### config.mk
export PLATFORM = asap7
export DESIGN_NAME = sad2_reduce_min_stage
export DESIGN_NICKNAME = d
export VERILOG_FILES = /design/src/rtl/sad2_reduce_min_stage.sv
export SDC_FILE = /design/constraint.sdc
export NUM_CORES = 1
export LEC_CHECK = 0
export BUFFER_PORTS_ARGS = -buffer_cell BUFx2_ASAP7_75t_R
export CAP_MARGIN = 20
export CELL_PAD_IN_SITES_DETAIL_PLACEMENT = 0
export CELL_PAD_IN_SITES_GLOBAL_PLACEMENT = 1
export CORE_ASPECT_RATIO = 1.4
export CORE_MARGIN = 0.75
export CORE_UTILIZATION = 45
export CORNER = TC
export DETAILED_ROUTE_END_ITERATION = 16
export GPL_ROUTABILITY_DRIVEN = 0
export PLACE_DENSITY_LB_ADDON = 0.1
export SETUP_SLACK_MARGIN = 10.0
export SLEW_MARGIN = 20
export SYNTH_ARGS = -nofsm -noshare
export SYNTH_HDL_FRONTEND = slang
export SYNTH_SLANG_ARGS = --single-unit
export TNS_END_PERCENT = 10
### constraint.sdc
# times in ps, capacitances in fF
create_clock -name Clk -period 650 [get_ports Clk]
set_clock_uncertainty 20 [all_clocks]
set_input_delay 32.5 -clock Clk [delete_from_list [all_inputs] [get_ports Clk]]
set_output_delay 32.5 -clock Clk [all_outputs]
set_load 2 [all_outputs]
### src/rtl/sad2_reduce_min_stage.sv
// -----------------------------------------------------------------------------
// sad2_reduce_min_stage
//
// Purpose
//   Final reduction stage of the SAD pipeline. Sixteen absolute differences
//   from stage C are summed in two registered steps (four 34-bit partial sums,
//   then one 36-bit total). The total is saturated to 32 bits. A running
//   minimum search tracks the smallest result, and its window index, since
//   the last Start pulse.
//
// Ports
//   Clk          rising-edge clock, the only clock
//   Reset        asynchronous, active-low reset
//   InValid      D0..D15 carry a SAD operation this cycle
//   D0..D15      sixteen unsigned 32-bit absolute differences
//   RegWriteIn   register-write control travelling with the operation
//   RegDstIn     destination register number travelling with the operation
//   Stall        pipeline hold; freezes every register (Start still applies
//                to the search registers)
//   Start        single-cycle pulse that begins a new minimum search
//   OutValid     SADSum / RegWriteOut / RegDstOut are valid
//   SADSum       saturated sum of the sixteen differences
//   RegWriteOut  stage-2 RegWrite gated by OutValid
//   RegDstOut    stage-2 RegDst
//   MinSAD       smallest SADSum since the last Start (all ones when none)
//   MinIndex     window index of MinSAD
//   WinCount     number of valid results since the last Start (wraps)
//
// Latency: OutValid rises two unstalled cycles after InValid is sampled.
// -----------------------------------------------------------------------------
module sad2_reduce_min_stage #(
  parameter int IDX_W = 16
) (
  input  logic             Clk,
  input  logic             Reset,
  input  logic             InValid,
  input  logic [31:0]      D0,
  input  logic [31:0]      D1,
  input  logic [31:0]      D2,
  input  logic [31:0]      D3,
  input  logic [31:0]      D4,
  input  logic [31:0]      D5,
  input  logic [31:0]      D6,
  input  logic [31:0]      D7,
  input  logic [31:0]      D8,
  input  logic [31:0]      D9,
  input  logic [31:0]      D10,
  input  logic [31:0]      D11,
  input  logic [31:0]      D12,
  input  logic [31:0]      D13,
  input  logic [31:0]      D14,
  input  logic [31:0]      D15,
  input  logic             RegWriteIn,
  input  logic [4:0]       RegDstIn,
  input  logic             Stall,
  input  logic             Start,
  output logic             OutValid,
  output logic [31:0]      SADSum,
  output logic             RegWriteOut,
  output logic [4:0]       RegDstOut,
  output logic [31:0]      MinSAD,
  output logic [IDX_W-1:0] MinIndex,
  output logic [IDX_W-1:0] WinCount
);

  localparam logic [31:0] SadMax = 32'hFFFF_FFFF;

  // Four 32-bit operands never exceed 34 bits, so no carry is lost here.
  function automatic logic [33:0] sum4(input logic [31:0] a,
                                       input logic [31:0] b,
                                       input logic [31:0] c,
                                       input logic [31:0] d);
    return 34'(a) + 34'(b) + 34'(c) + 34'(d);
  endfunction

  // ---------------------------------------------------------------------------
  // Stage 1: partial sums and control copies
  // ---------------------------------------------------------------------------
  logic        s1Valid;
  logic [33:0] s1P0;
  logic [33:0] s1P1;
  logic [33:0] s1P2;
  logic [33:0] s1P3;
  logic        s1RegWrite;
  logic [4:0]  s1RegDst;

  // ---------------------------------------------------------------------------
  // Stage 2: full-width total and control copies
  // ---------------------------------------------------------------------------
  logic        s2Valid;
  logic [35:0] s2Total;
  logic        s2RegWrite;
  logic [4:0]  s2RegDst;

  logic [35:0] total;

  always_comb begin
    total = 36'(s1P0) + 36'(s1P1) + 36'(s1P2) + 36'(s1P3);
  end

  // Data registers load on every unstalled cycle; a bubble carries whatever
  // is on D0..D15 but its valid bit is 0, so nothing downstream uses it.
  // NOTE: sequential state uses non-blocking (<=) so every register samples
  // the pre-edge value of its source, independent of statement order.
  always_ff @(posedge Clk or negedge Reset) begin
    if (!Reset) begin
      s1Valid    <= 1'b0;
      s1P0       <= '0;
      s1P1       <= '0;
      s1P2       <= '0;
      s1P3       <= '0;
      s1RegWrite <= 1'b0;
      s1RegDst   <= '0;
      s2Valid    <= 1'b0;
      s2Total    <= '0;
      s2RegWrite <= 1'b0;
      s2RegDst   <= '0;
    end else if (!Stall) begin
      s1Valid    <= InValid;
      s1P0       <= sum4(D0,  D1,  D2,  D3);
      s1P1       <= sum4(D4,  D5,  D6,  D7);
      s1P2       <= sum4(D8,  D9,  D10, D11);
      s1P3       <= sum4(D12, D13, D14, D15);
      s1RegWrite <= RegWriteIn;
      s1RegDst   <= RegDstIn;
      s2Valid    <= s1Valid;
      s2Total    <= total;
      s2RegWrite <= s1RegWrite;
      s2RegDst   <= s1RegDst;
    end
  end

  // Any set bit above bit 31 means the true sum does not fit: clamp.
  always_comb begin
    OutValid    = s2Valid;
    SADSum      = (s2Total[35:32] == 4'd0) ? s2Total[31:0] : SadMax;
    RegWriteOut = s2RegWrite & s2Valid;
    RegDstOut   = s2RegDst;
  end

  // ---------------------------------------------------------------------------
  // Minimum search
  // ---------------------------------------------------------------------------
  // A result is counted only on an unstalled cycle. While stalled, OutValid
  // stays high on the same result, and it is counted on the cycle the stall
  // releases. Start is honoured even under Stall. A result that is not
  // counted in that cycle will be counted after the stall, as index 0.
  logic             countResult;
  logic [31:0]      minNext;
  logic [IDX_W-1:0] idxNext;
  logic [IDX_W-1:0] cntNext;

  // NOTE: every always_comb output gets a default first, so no path can leave
  // it unassigned and infer a latch.
  always_comb begin
    countResult = OutValid & ~Stall;
    minNext     = MinSAD;
    idxNext     = MinIndex;
    cntNext     = WinCount;
    if (Start) begin
      idxNext = '0;
      if (countResult) begin
        minNext = SADSum;
        cntNext = IDX_W'(1);
      end else begin
        minNext = SadMax;
        cntNext = '0;
      end
    end else if (countResult) begin
      // Strict compare: ties keep the earlier index, and an all-ones result
      // never displaces the all-ones "empty" value.
      if (SADSum < MinSAD) begin
        minNext = SADSum;
        idxNext = WinCount;
      end
      cntNext = WinCount + IDX_W'(1);  // wraps naturally at 2^IDX_W
    end
  end

  always_ff @(posedge Clk or negedge Reset) begin
    if (!Reset) begin
      MinSAD   <= SadMax;
      MinIndex <= '0;
      WinCount <= '0;
    end else begin
      MinSAD   <= minNext;
      MinIndex <= idxNext;
      WinCount <= cntNext;
    end
  end

endmodule

==> out/qor.csv, run 1 <==
metric,value,unit
worst_path_most_repeated_cell,OA211x2,
effective_utilization_at_floorplan,45.38,%
detail-route-antenna-nets,0,
path_class,reg2reg,
yosys.cell_types.count,46,
synthMostInstantiatedCell,INVx1,
floorplan.die_area,0.001016,sq mm
asyncSetResetFlopFracSynth,100.0,%
placement.setup.worst_slack,21.11,ps
power.leakage,326.4,nW
clk_latency,89,ps
timing.final.max_slew_violations,0,
critPathSlowestCell,FAx1,
postSynthAreaPerCell,0.1272,sq um
critical_path.n_buffers_inverters,3,
crit_path_cell_trace,"INVx1, FAx1, INVx1, FAx1, FAx1, INVx1, OA211x2, OA211x2, OA21x2, OA211x2, OA21x2, OA211x2, OR5x1, NAND2x1",
yosys.area.top_type_share,22.85,%
netlist_top_cells_count,"INVx1, FAx1, DFFASRHQNx1",
nets,4993,
pin_count_of_the_biggest_net_entering_global_routing,113,
cts_clk_pin_slew_worst_paths,18,ps
min_period,616.9,ps
timing.final.setup_violations,0,
post_layout_utilization_of_the_core,53.31,%
ff_latch_area,94.77,sq um
dominantRegCellSynth,DFFASRHQNx1,
worst_slew_pin_slew,244.2,ps
endpoint_kind,flip-flop,
detailed_place_hpwl,8291,um
routed_wire_length_per_instance,2.132,um
drcViolationCount,0,
clock.fmax,1.621,GHz
critPathTopFamily,compound AO/OA/AOI/OAI gates,
nFillCells,5373,
global_route.overflow_total,0,
placementRows,132,
floorplan.die.height,37.42,um
layout.cells.non_filler,4485,
design_power_total,7.191,mW
dr.first_iter.drc_count,688,
number_of_global_route_vias_before_repair,29620,
stdcell_area,487.3,sq um
max-slew-margin-rel,23.70,%
final.hold.worst_slack,7.313,ps
clock-sinks,250,
multi_input_area,285.4,sq um
synth_area,414.8,sq um
antennaDiodeCount,0,
tritonroute_pass_1_iters,4,
design.portCount,626,
synth_top_area_cell,DFFASRHQNx1,
placed_cells_incl_taps,4407,
post_drt_via_cell_ratio,6.694,
cp-start-kind,flip-flop,
cts-htree-levels,1,
synth.yosys.warnings,1,
power_per_unit_of_standard_cell_area,14760,mW/mm^2
placeableCoreArea,914.2,sq um
placedInstanceArea,477.3,sq um
ys_seq_area_share,22.85,%
area.growth.synth_to_final,17.48,%
globalRouteTotalUtil,11.40,%
finalSetupTns,0,ps
first_pass_grt_wire_length,15060,um
postSynthCellCount,3261,
grt_setup_unrepaired,false,
ys_ff_latch,250,
max_stage_delay,101,ps
buffers_on_ports,625,
tritoncts,built,
netlist_top_cells_area,"DFFASRHQNx1, FAx1, XOR2x2",
die_x,27.16,um
hold_violations,0,
routed-via-count,30020,
cp.arrival,665,ps
worstHoldPathType,in2reg,
worst_ir_drop_vdd,0.008300,V
critical_path_peak_fanout,4,
fin_ws,33.09,ps
clock_tree.root_cell,BUFx8,
status,finished clean,
tritoncts.num_buffers,15,
drt-total-wl,9563,um
timing.final.crit_share,94.91,%
timing.max_cap.violations,0,
worst_ep_required_time,698,ps
max-clock-path-buffers,3,
layout-drive-gt1-share,43.67,%
power by group:
part	switching [mW]	internal, mW	leakage, nW
registers	0.118	0.699	44.2
clock network	0.169	0.163	8.38
logic	2.87	3.17	274
worst reg2reg max path, stage by stage (launching register included):
cell	delay, ps
DFFASRHQNx1	56
INVx1	20
FAx1	44
INVx1	18
FAx1	102
FAx1	52
INVx1	14
OA211x2	36
OA211x2	38
OA21x2	33
OA211x2	41
OA21x2	29
OA211x2	34
OR5x1	50
NAND2x1	13
registers in the layout (all words and copies together), names as in the netlist:
signal,cells
s1P2,34
s1P1,34
s1RegWrite,1
RegDstOut,5
OutValid,1
s1P0,34
s1Valid,1
MinIndex,16
s1RegDst,5
s1P3,34
s2RegWrite,1
MinSAD,32
s2Total,36
WinCount,16
per-layer routing:
metal	vias up	routed length [um]	GRT usage (%)
M7	-	0	0
M6	0	0	0
M5	0	388	2.541
M4	374	651	2.014
M3	1434	5100	25.54
M2	16950	3422	25.01
M1	11270	-	-
timing repair:
| item | CTS | global route |
|---|---|---|
| setup buffers | 0 | 2 |
| hold buffers | 50 | 1 |
| hold endpoints to repair | 125 | 3 |
| setup endpoints to repair | 0 | 3 |
cells by family after synthesis:
logic type	share of synthesized area, %
other	0.01054
XOR/XNOR	12.18
adder cells (fa/ha/maj)	21.95
buffers and inverters	8.341
AO/OA/AOI/OAI	16.48
AND/OR/NAND/NOR	18.18
flip-flops	22.85
area by class of cell:
cell class / count / share of cell area, %
Inverter: 655 / 5.894
Clock buffer: 18 / 0.9903
Tap cell: 331 / 1.981
Multi-Input combinational cell: 2276 / 58.57
Clock inverter: 7 / 0.2394
Sequential cell: 250 / 19.45
Timing Repair Buffer: 698 / 10.64
Tie cell: 250 / 2.244
cell usage in the layout (no fill, tap or decap), types with 55 or more instances in the layout:
cell type    instances
INVx1              652
AND2x2             210
OR2x2              135
OR3x1               67
DFFASRHQNx1        250
TIEHIx1            250
AOI21x1             55
BUFx2              674
XOR2x2             180
MAJx2              190
NAND2x1            215
OA21x2             177
XNOR2x2            134
AND3x1              76
FAx1               324
AO21x1             192
path summary, 6_finish.rpt:
kind	depth (start not counted)	end	slack (ps)	startpoint
setup / recovery	14	s2Total[35]$_DFFE_PN0N_	33	s1P0[2]$_DFFE_PN0N_
hold / removal	5	s1P1[0]$_DFFE_PN0N_	7	D7[0]
setup reg to reg	14	s2Total[35]$_DFFE_PN0N_	33	s1P0[2]$_DFFE_PN0N_
hold reg to reg	1	MinSAD[0]$_DFFE_PN1P_	37	MinSAD[0]$_DFFE_PN1P_
max in group asynchronous	6	MinSAD[22]$_DFFE_PN1P_	466	Reset
min in group asynchronous	6	MinIndex[11]$_DFFE_PN0P_	19	Reset
No activity file was read; power rests on OpenSTA's default activity.
==> run 2, diff against run 1 <==
--- a/config.mk
+++ b/config.mk
@@ -16,6 +16,7 @@
 export DETAILED_ROUTE_END_ITERATION = 16
 export GPL_ROUTABILITY_DRIVEN = 0
 export PLACE_DENSITY_LB_ADDON = 0.1
+export REMOVE_ABC_BUFFERS = 1
 export SETUP_SLACK_MARGIN = 10.0
 export SLEW_MARGIN = 20
 export SYNTH_ARGS = -nofsm -noshare
==> run 2 against run 1 <==
Compared with the run above: die area is the same; maximum frequency shrank 0.88%; first-iteration DRC count shrank 16%; sequential cell count is the same; total power grew 0.98%; clock power grew 12%; wire length grew 2.3%; via count grew 1.3%; register-to-register slack lost 6 ps; sequential power grew 0.5%; core utilization grew 0.21 points; critical path type unchanged; critical endpoint unchanged; largest cell class unchanged.
==> out/qor.csv, run 2 (synthesis results as in run 1) <==
metric,value,unit
pin_count_of_the_biggest_net_entering_global_routing,111,
cts-htree-levels,1,
path_class,reg2reg,
layout.cells.non_filler,4499,
placedInstanceArea,477.9,sq um
clock_tree.root_cell,BUFx8,
globalRouteTotalUtil,11.51,%
drcViolationCount,0,
layout-drive-gt1-share,43.86,%
hold_violations,0,
clock-sinks,250,
stdcell_area,489.2,sq um
worst_ir_drop_vdd,0.01008,V
status,finished clean,
nets,5005,
max-clock-path-buffers,3,
timing.final.crit_share,95.76,%
worst_slew_pin_slew,241.0,ps
worstHoldPathType,in2reg,
critical_path_peak_fanout,4,
setup.worst_path.start,s1P1[2]$_DFFE_PN0N_,
timing.max_cap.violations,0,
placed_cells_incl_taps,4415,
design.portCount,626,
fin_ws,27.58,ps
post_layout_utilization_of_the_core,53.51,%
worst_ep_required_time,698,ps
cp.arrival,670,ps
nFillCells,5312,
placeableCoreArea,914.2,sq um
placement.setup.worst_slack,17.07,ps
tritoncts.num_buffers,16,
first_pass_grt_wire_length,15160,um
effective_utilization_at_floorplan,45.38,%
ff_latch_area,94.77,sq um
timing.final.max_slew_violations,0,
detail-route-antenna-nets,0,
routed_wire_length_per_instance,2.174,um
tritonroute_pass_1_iters,4,
tritoncts,built,
antennaDiodeCount,0,
most_common_cell_after_layout_fill_and_taps_aside,BUFx2,
worst_hold_startpoint,D6[0],
final.hold.worst_slack,3.008,ps
die_x,27.16,um
buffers_on_ports,625,
global_route.overflow_total,0,
mostFrequentLayoutCells,"BUFx2, INVx1, FAx1, DFFASRHQNx1, TIEHIx1",
clk_latency,89,ps
max-slew-margin-rel,24.67,%
routed-via-count,30400,
clock.fmax,1.607,GHz
endpoint_kind,flip-flop,
cp-start-kind,flip-flop,
cts_clk_pin_slew_worst_paths,17,ps
timing.final.setup_violations,0,
dr.first_iter.drc_count,581,
multi_input_area,285.4,sq um
number_of_global_route_vias_before_repair,29460,
post_drt_via_cell_ratio,6.758,
design_power_total,7.262,mW
grt_setup_unrepaired,false,
floorplan.die_area,0.001016,sq mm
finalSetupTns,0,ps
drt-total-wl,9779,um
rr_startpoint,s1P1[2]$_DFFE_PN0N_,
largest_register_ffs,36,
area.growth.synth_to_final,17.93,%
power.leakage,329.5,nW
detailed_place_hpwl,8446,um
power_per_unit_of_standard_cell_area,14840,mW/mm^2
min_period,622.4,ps
placementRows,132,
regMostFlops,s2Total,
floorplan.die.height,37.42,um
[run 2: changes by cell type in the layout (fill, tap and decap cells not counted)]
cell          before  now
BUFx10             2    1
BUFx3             17   27
INVx8              1    0
INVx4              1    3
BUFx24             0    1
INVx3              3    1
BUFx16f           12   14
BUFx8              6    9
BUFx2            674  675
CKINVDCx6p67       2    1
[run 2: layout make-up]
cell class              count  area share, %
clock buffers              23          1.225
clock inverters             5         0.1431
inverters                 655          5.871
multi-input cells        2276          58.34
flip-flops and latches    250          19.37
well taps                 331          1.973
tie cells                 250          2.235
repair buffers            709          10.84
[run 2: critical path: stages, from the launching register on]
cell and delay [ps]:
DFFASRHQNx1 56, INVx1 20, FAx1 44, INVx1 18
FAx1 93, FAx1 57, INVx1 15, OA211x2 37
OA211x2 38, OA21x2 33, OA211x2 41, OA21x2 30
OA211x2 34, OR5x1 50, NAND2x1 13
[run 2: worst paths after layout]
path | endpoint | slack (ps) | depth (start not counted)
max in group asynchronous | MinSAD[29]$_DFFE_PN1P_ | 459 | 6
min reg2reg | MinSAD[2]$_DFFE_PN1P_ | 38 | 1
min in group asynchronous | s1P1[31]$_DFFE_PN0N_ | 10 | 6
max reg2reg | s2Total[35]$_DFFE_PN0N_ | 28 | 14
min | s1P1[0]$_DFFE_PN0N_ | 3 | 5
max | s2Total[35]$_DFFE_PN0N_ | 28 | 14
[run 2: report_power, final]
group / internal (mW) / total (mW) / switching (mW) / leakage (nW)
registers: 0.699 / 0.821 / 0.121 / 44.2
clock network: 0.196 / 0.370 / 0.174 / 9.79
logic: 3.20 / 6.07 / 2.88 / 275
[run 2: what timing repair did]
item / CTS / global route
endpoints found under the hold margin: 133 / 5
endpoints found under the setup margin: 0 / 4
setup buffers: 0 / 3
hold buffers: 49 / 1
[run 2: per-layer routing]
| metal | track usage (%) | vias to the layer above | wire length, um |
|---|---|---|---|
| M2 | 25.75 | 17270 | 3571 |
| M3 | 25.35 | 1493 | 5135 |
| M4 | 2.291 | 357 | 699 |
| M7 | 0 | - | 0 |
| M5 | 2.424 | 0 | 372 |
| M6 | 0 | 0 | 0 |
| M1 | - | 11290 | - |
==> run 3, diff against run 2 <==
--- a/config.mk
+++ b/config.mk
@@ -7,15 +7,14 @@
 export LEC_CHECK = 0
 export BUFFER_PORTS_ARGS = -buffer_cell BUFx2_ASAP7_75t_R
 export CAP_MARGIN = 20
-export CELL_PAD_IN_SITES_DETAIL_PLACEMENT = 0
-export CELL_PAD_IN_SITES_GLOBAL_PLACEMENT = 1
 export CORE_ASPECT_RATIO = 1.4
 export CORE_MARGIN = 0.75
-export CORE_UTILIZATION = 45
+export CORE_UTILIZATION = 58
 export CORNER = TC
 export DETAILED_ROUTE_END_ITERATION = 16
 export GPL_ROUTABILITY_DRIVEN = 0
-export PLACE_DENSITY_LB_ADDON = 0.1
+export GPL_TIMING_DRIVEN = 1
+export PLACE_DENSITY = 0.84
 export REMOVE_ABC_BUFFERS = 1
 export SETUP_SLACK_MARGIN = 10.0
 export SLEW_MARGIN = 20
==> run 3 against run 2 <==
Compared with the run above: total power fell by 0.12%; first-iteration DRC count grew 27%; critical path depth unchanged; maximum frequency is essentially flat; die area fell by 21%; via count is 2.9% higher; clock power down 6.5%; global-route usage up 2.5 points; sequential share of layout area up 0.15 points; hold slack lost 3.0 ps.
==> out/qor.csv, run 3 (synthesis results as in run 1) <==
metric,value,unit
status,finished clean,
path_class,reg2reg,
detail-route-antenna-nets,0,
worstHoldPathType,in2reg,
critical_path.n_buffers_inverters,2,
critPathTopFamily,compound AO/OA/AOI/OAI gates,
antennaDiodeCount,0,
placeableCoreArea,707.0,sq um
critical_path_peak_fanout,4,
grt.m4_usage,2.772,%
globalRouteTotalUtil,14.06,%
detailed_place_hpwl,7961,um
reg2reg_slack,28,ps
floorplan.die.height,33.14,um
cp-start-kind,flip-flop,
buffers_on_ports,625,
drcViolationCount,0,
first_pass_grt_wire_length,14850,um
largest_register_ffs,36,
floorplan.die_area,798.8,sq um
max-clock-path-buffers,3,
min_period,621.9,ps
routed-via-count,31280,
area.growth.synth_to_final,17.02,%
endpoint_kind,flip-flop,
dr.first_iter.drc_count,740,
mostFrequentLayoutCells,"BUFx2, INVx1, FAx1, DFFASRHQNx1, TIEHIx1",
design_power_total,7.253,mW
placementRows,116,
clk_latency,88,ps
clock_tree.root_cell,BUFx8,
effective_utilization_at_floorplan,58.68,%
grt.m2_usage,30.18,%
cp.arrival,665,ps
worst_path_most_repeated_cell,OA211x2,
placedInstanceArea,474.0,sq um
regMostFlops,s2Total,
nets,4997,
critPathSlowestCell,FAx1,
hold_violations,0,
post_drt_via_cell_ratio,7.121,
grt_setup_unrepaired,false,
timing.final.crit_share,95.67,%
pin_count_of_the_biggest_net_entering_global_routing,196,
timing.final.setup_violations,0,
stdcell_area,485.4,sq um
design.portCount,626,
max_stage_delay,84,ps
power_per_unit_of_standard_cell_area,14940,mW/mm^2
worst_ir_drop_vdd,0.01343,V
cts-htree-levels,1,
routed_wire_length_per_instance,2.129,um
layout-drive-gt1-share,43.75,%
tritonroute_pass_1_iters,4,
crit_path_cell_trace,"INVx1, FAx1, FAx1, NAND2x1, FAx1, INVx1, OA211x2, OA211x2, OA21x2, OA211x2, OA21x2, OA211x2, OR5x1, NAND2x1",
most_common_cell_after_layout_fill_and_taps_aside,BUFx2,
drt-total-wl,9350,um
worst_slew_pin_slew,264.4,ps
global_route_m3_utilization,31.38,%
worst_ep_required_time,693,ps
timing.final.max_slew_violations,0,
tritoncts.num_buffers,16,
power.leakage,328.3,nW
die_x,24.10,um
global_route.overflow_total,0,
busiest_layer,M3,
number_of_global_route_vias_before_repair,30110,
clock.fmax,1.608,GHz
tritoncts,built,
cts_clk_pin_slew_worst_paths,18,ps
clock-sinks,250,
timing.max_cap.violations,0,
max-slew-margin-rel,17.37,%
-- run 3: cell count changes in the layout (fill, tap and decap cells not counted), sizes merged --
cell | before | now
BUF | 732 | 720
INV | 659 | 663
-- run 3: stage by stage --
step / hold slack [ps] / std cells / setup WS [ps] / setup TNS [ps] / utilization (%)
final: 0.04699 / 4392 / 28.12 / 0 / 68.66
after global routing: 1.812 / 4392 / 11.19 / 0 / 68.66
after CTS: 0.8824 / 4383 / 11.32 / 0 / 68.46
after detailed placement: 33.56 / 4304 / 17.12 / 0 / 67.05
after global placement: 30.23 / 4304 / 31.20 / 0 / 67.05
after floorplan: -14.17 / 3431 / -200.8 / -7114 / -
-- run 3: tightest hold or removal path: cells and delay by family --
family	cells	cell delay (ps)
compound gates	1	19
fa+ha+maj	1	13
buf+inv	2	28
simple gates	2	30
-- run 3: power by group --
| group | switching [mW] | internal (mW) | total, mW |
|---|---|---|---|
| registers | 0.120 | 0.700 | 0.820 |
| logic | 2.90 | 3.19 | 6.09 |
| clock network | 0.173 | 0.173 | 0.346 |
-- run 3: what timing repair did --
action,CTS,global route
setup buffers,0,5
hold buffers,51,2
endpoints found under the hold margin,129,2
setup endpoints to repair,0,4
-- run 3: metal layers --
| layer | routed length, um | share of wire, % |
|---|---|---|
| M2 | 2939 | 31 |
| M3 | 4992 | 53 |
| M4 | 962 | 10 |
| M5 | 455 | 4.9 |
| M6 | 0 | 0 |
| M7 | 0 | 0 |
-- run 3: area by class of cell --
cell class	count	area (sq um)
multi-input combinational	2276	285.4
fill	3644	221.5
sequential	250	94.77
timing repair buffer	701	52.71
inverter	655	28.72
tie	250	10.94
tap	232	6.765
clock buffer	19	5.161
clock inverter	9	0.9623
-- run 3: final timing paths --
| check | startpoint | end | cells after the start |
|---|---|---|---|
| worst max-delay path | s1P1[1]$_DFFE_PN0N_ | s2Total[35]$_DFFE_PN0N_ | 14 |
| max in group asynchronous | Reset | MinSAD[20]$_DFFE_PN1P_ | 6 |
| worst min-delay path | D10[0] | s1P2[0]$_DFFE_PN0N_ | 6 |
| worst max register to register | s1P1[1]$_DFFE_PN0N_ | s2Total[35]$_DFFE_PN0N_ | 14 |
| min in group asynchronous | Reset | WinCount[3]$_DFFE_PN0P_ | 6 |
| worst min register to register | MinSAD[2]$_DFFE_PN1P_ | MinSAD[2]$_DFFE_PN1P_ | 1 |
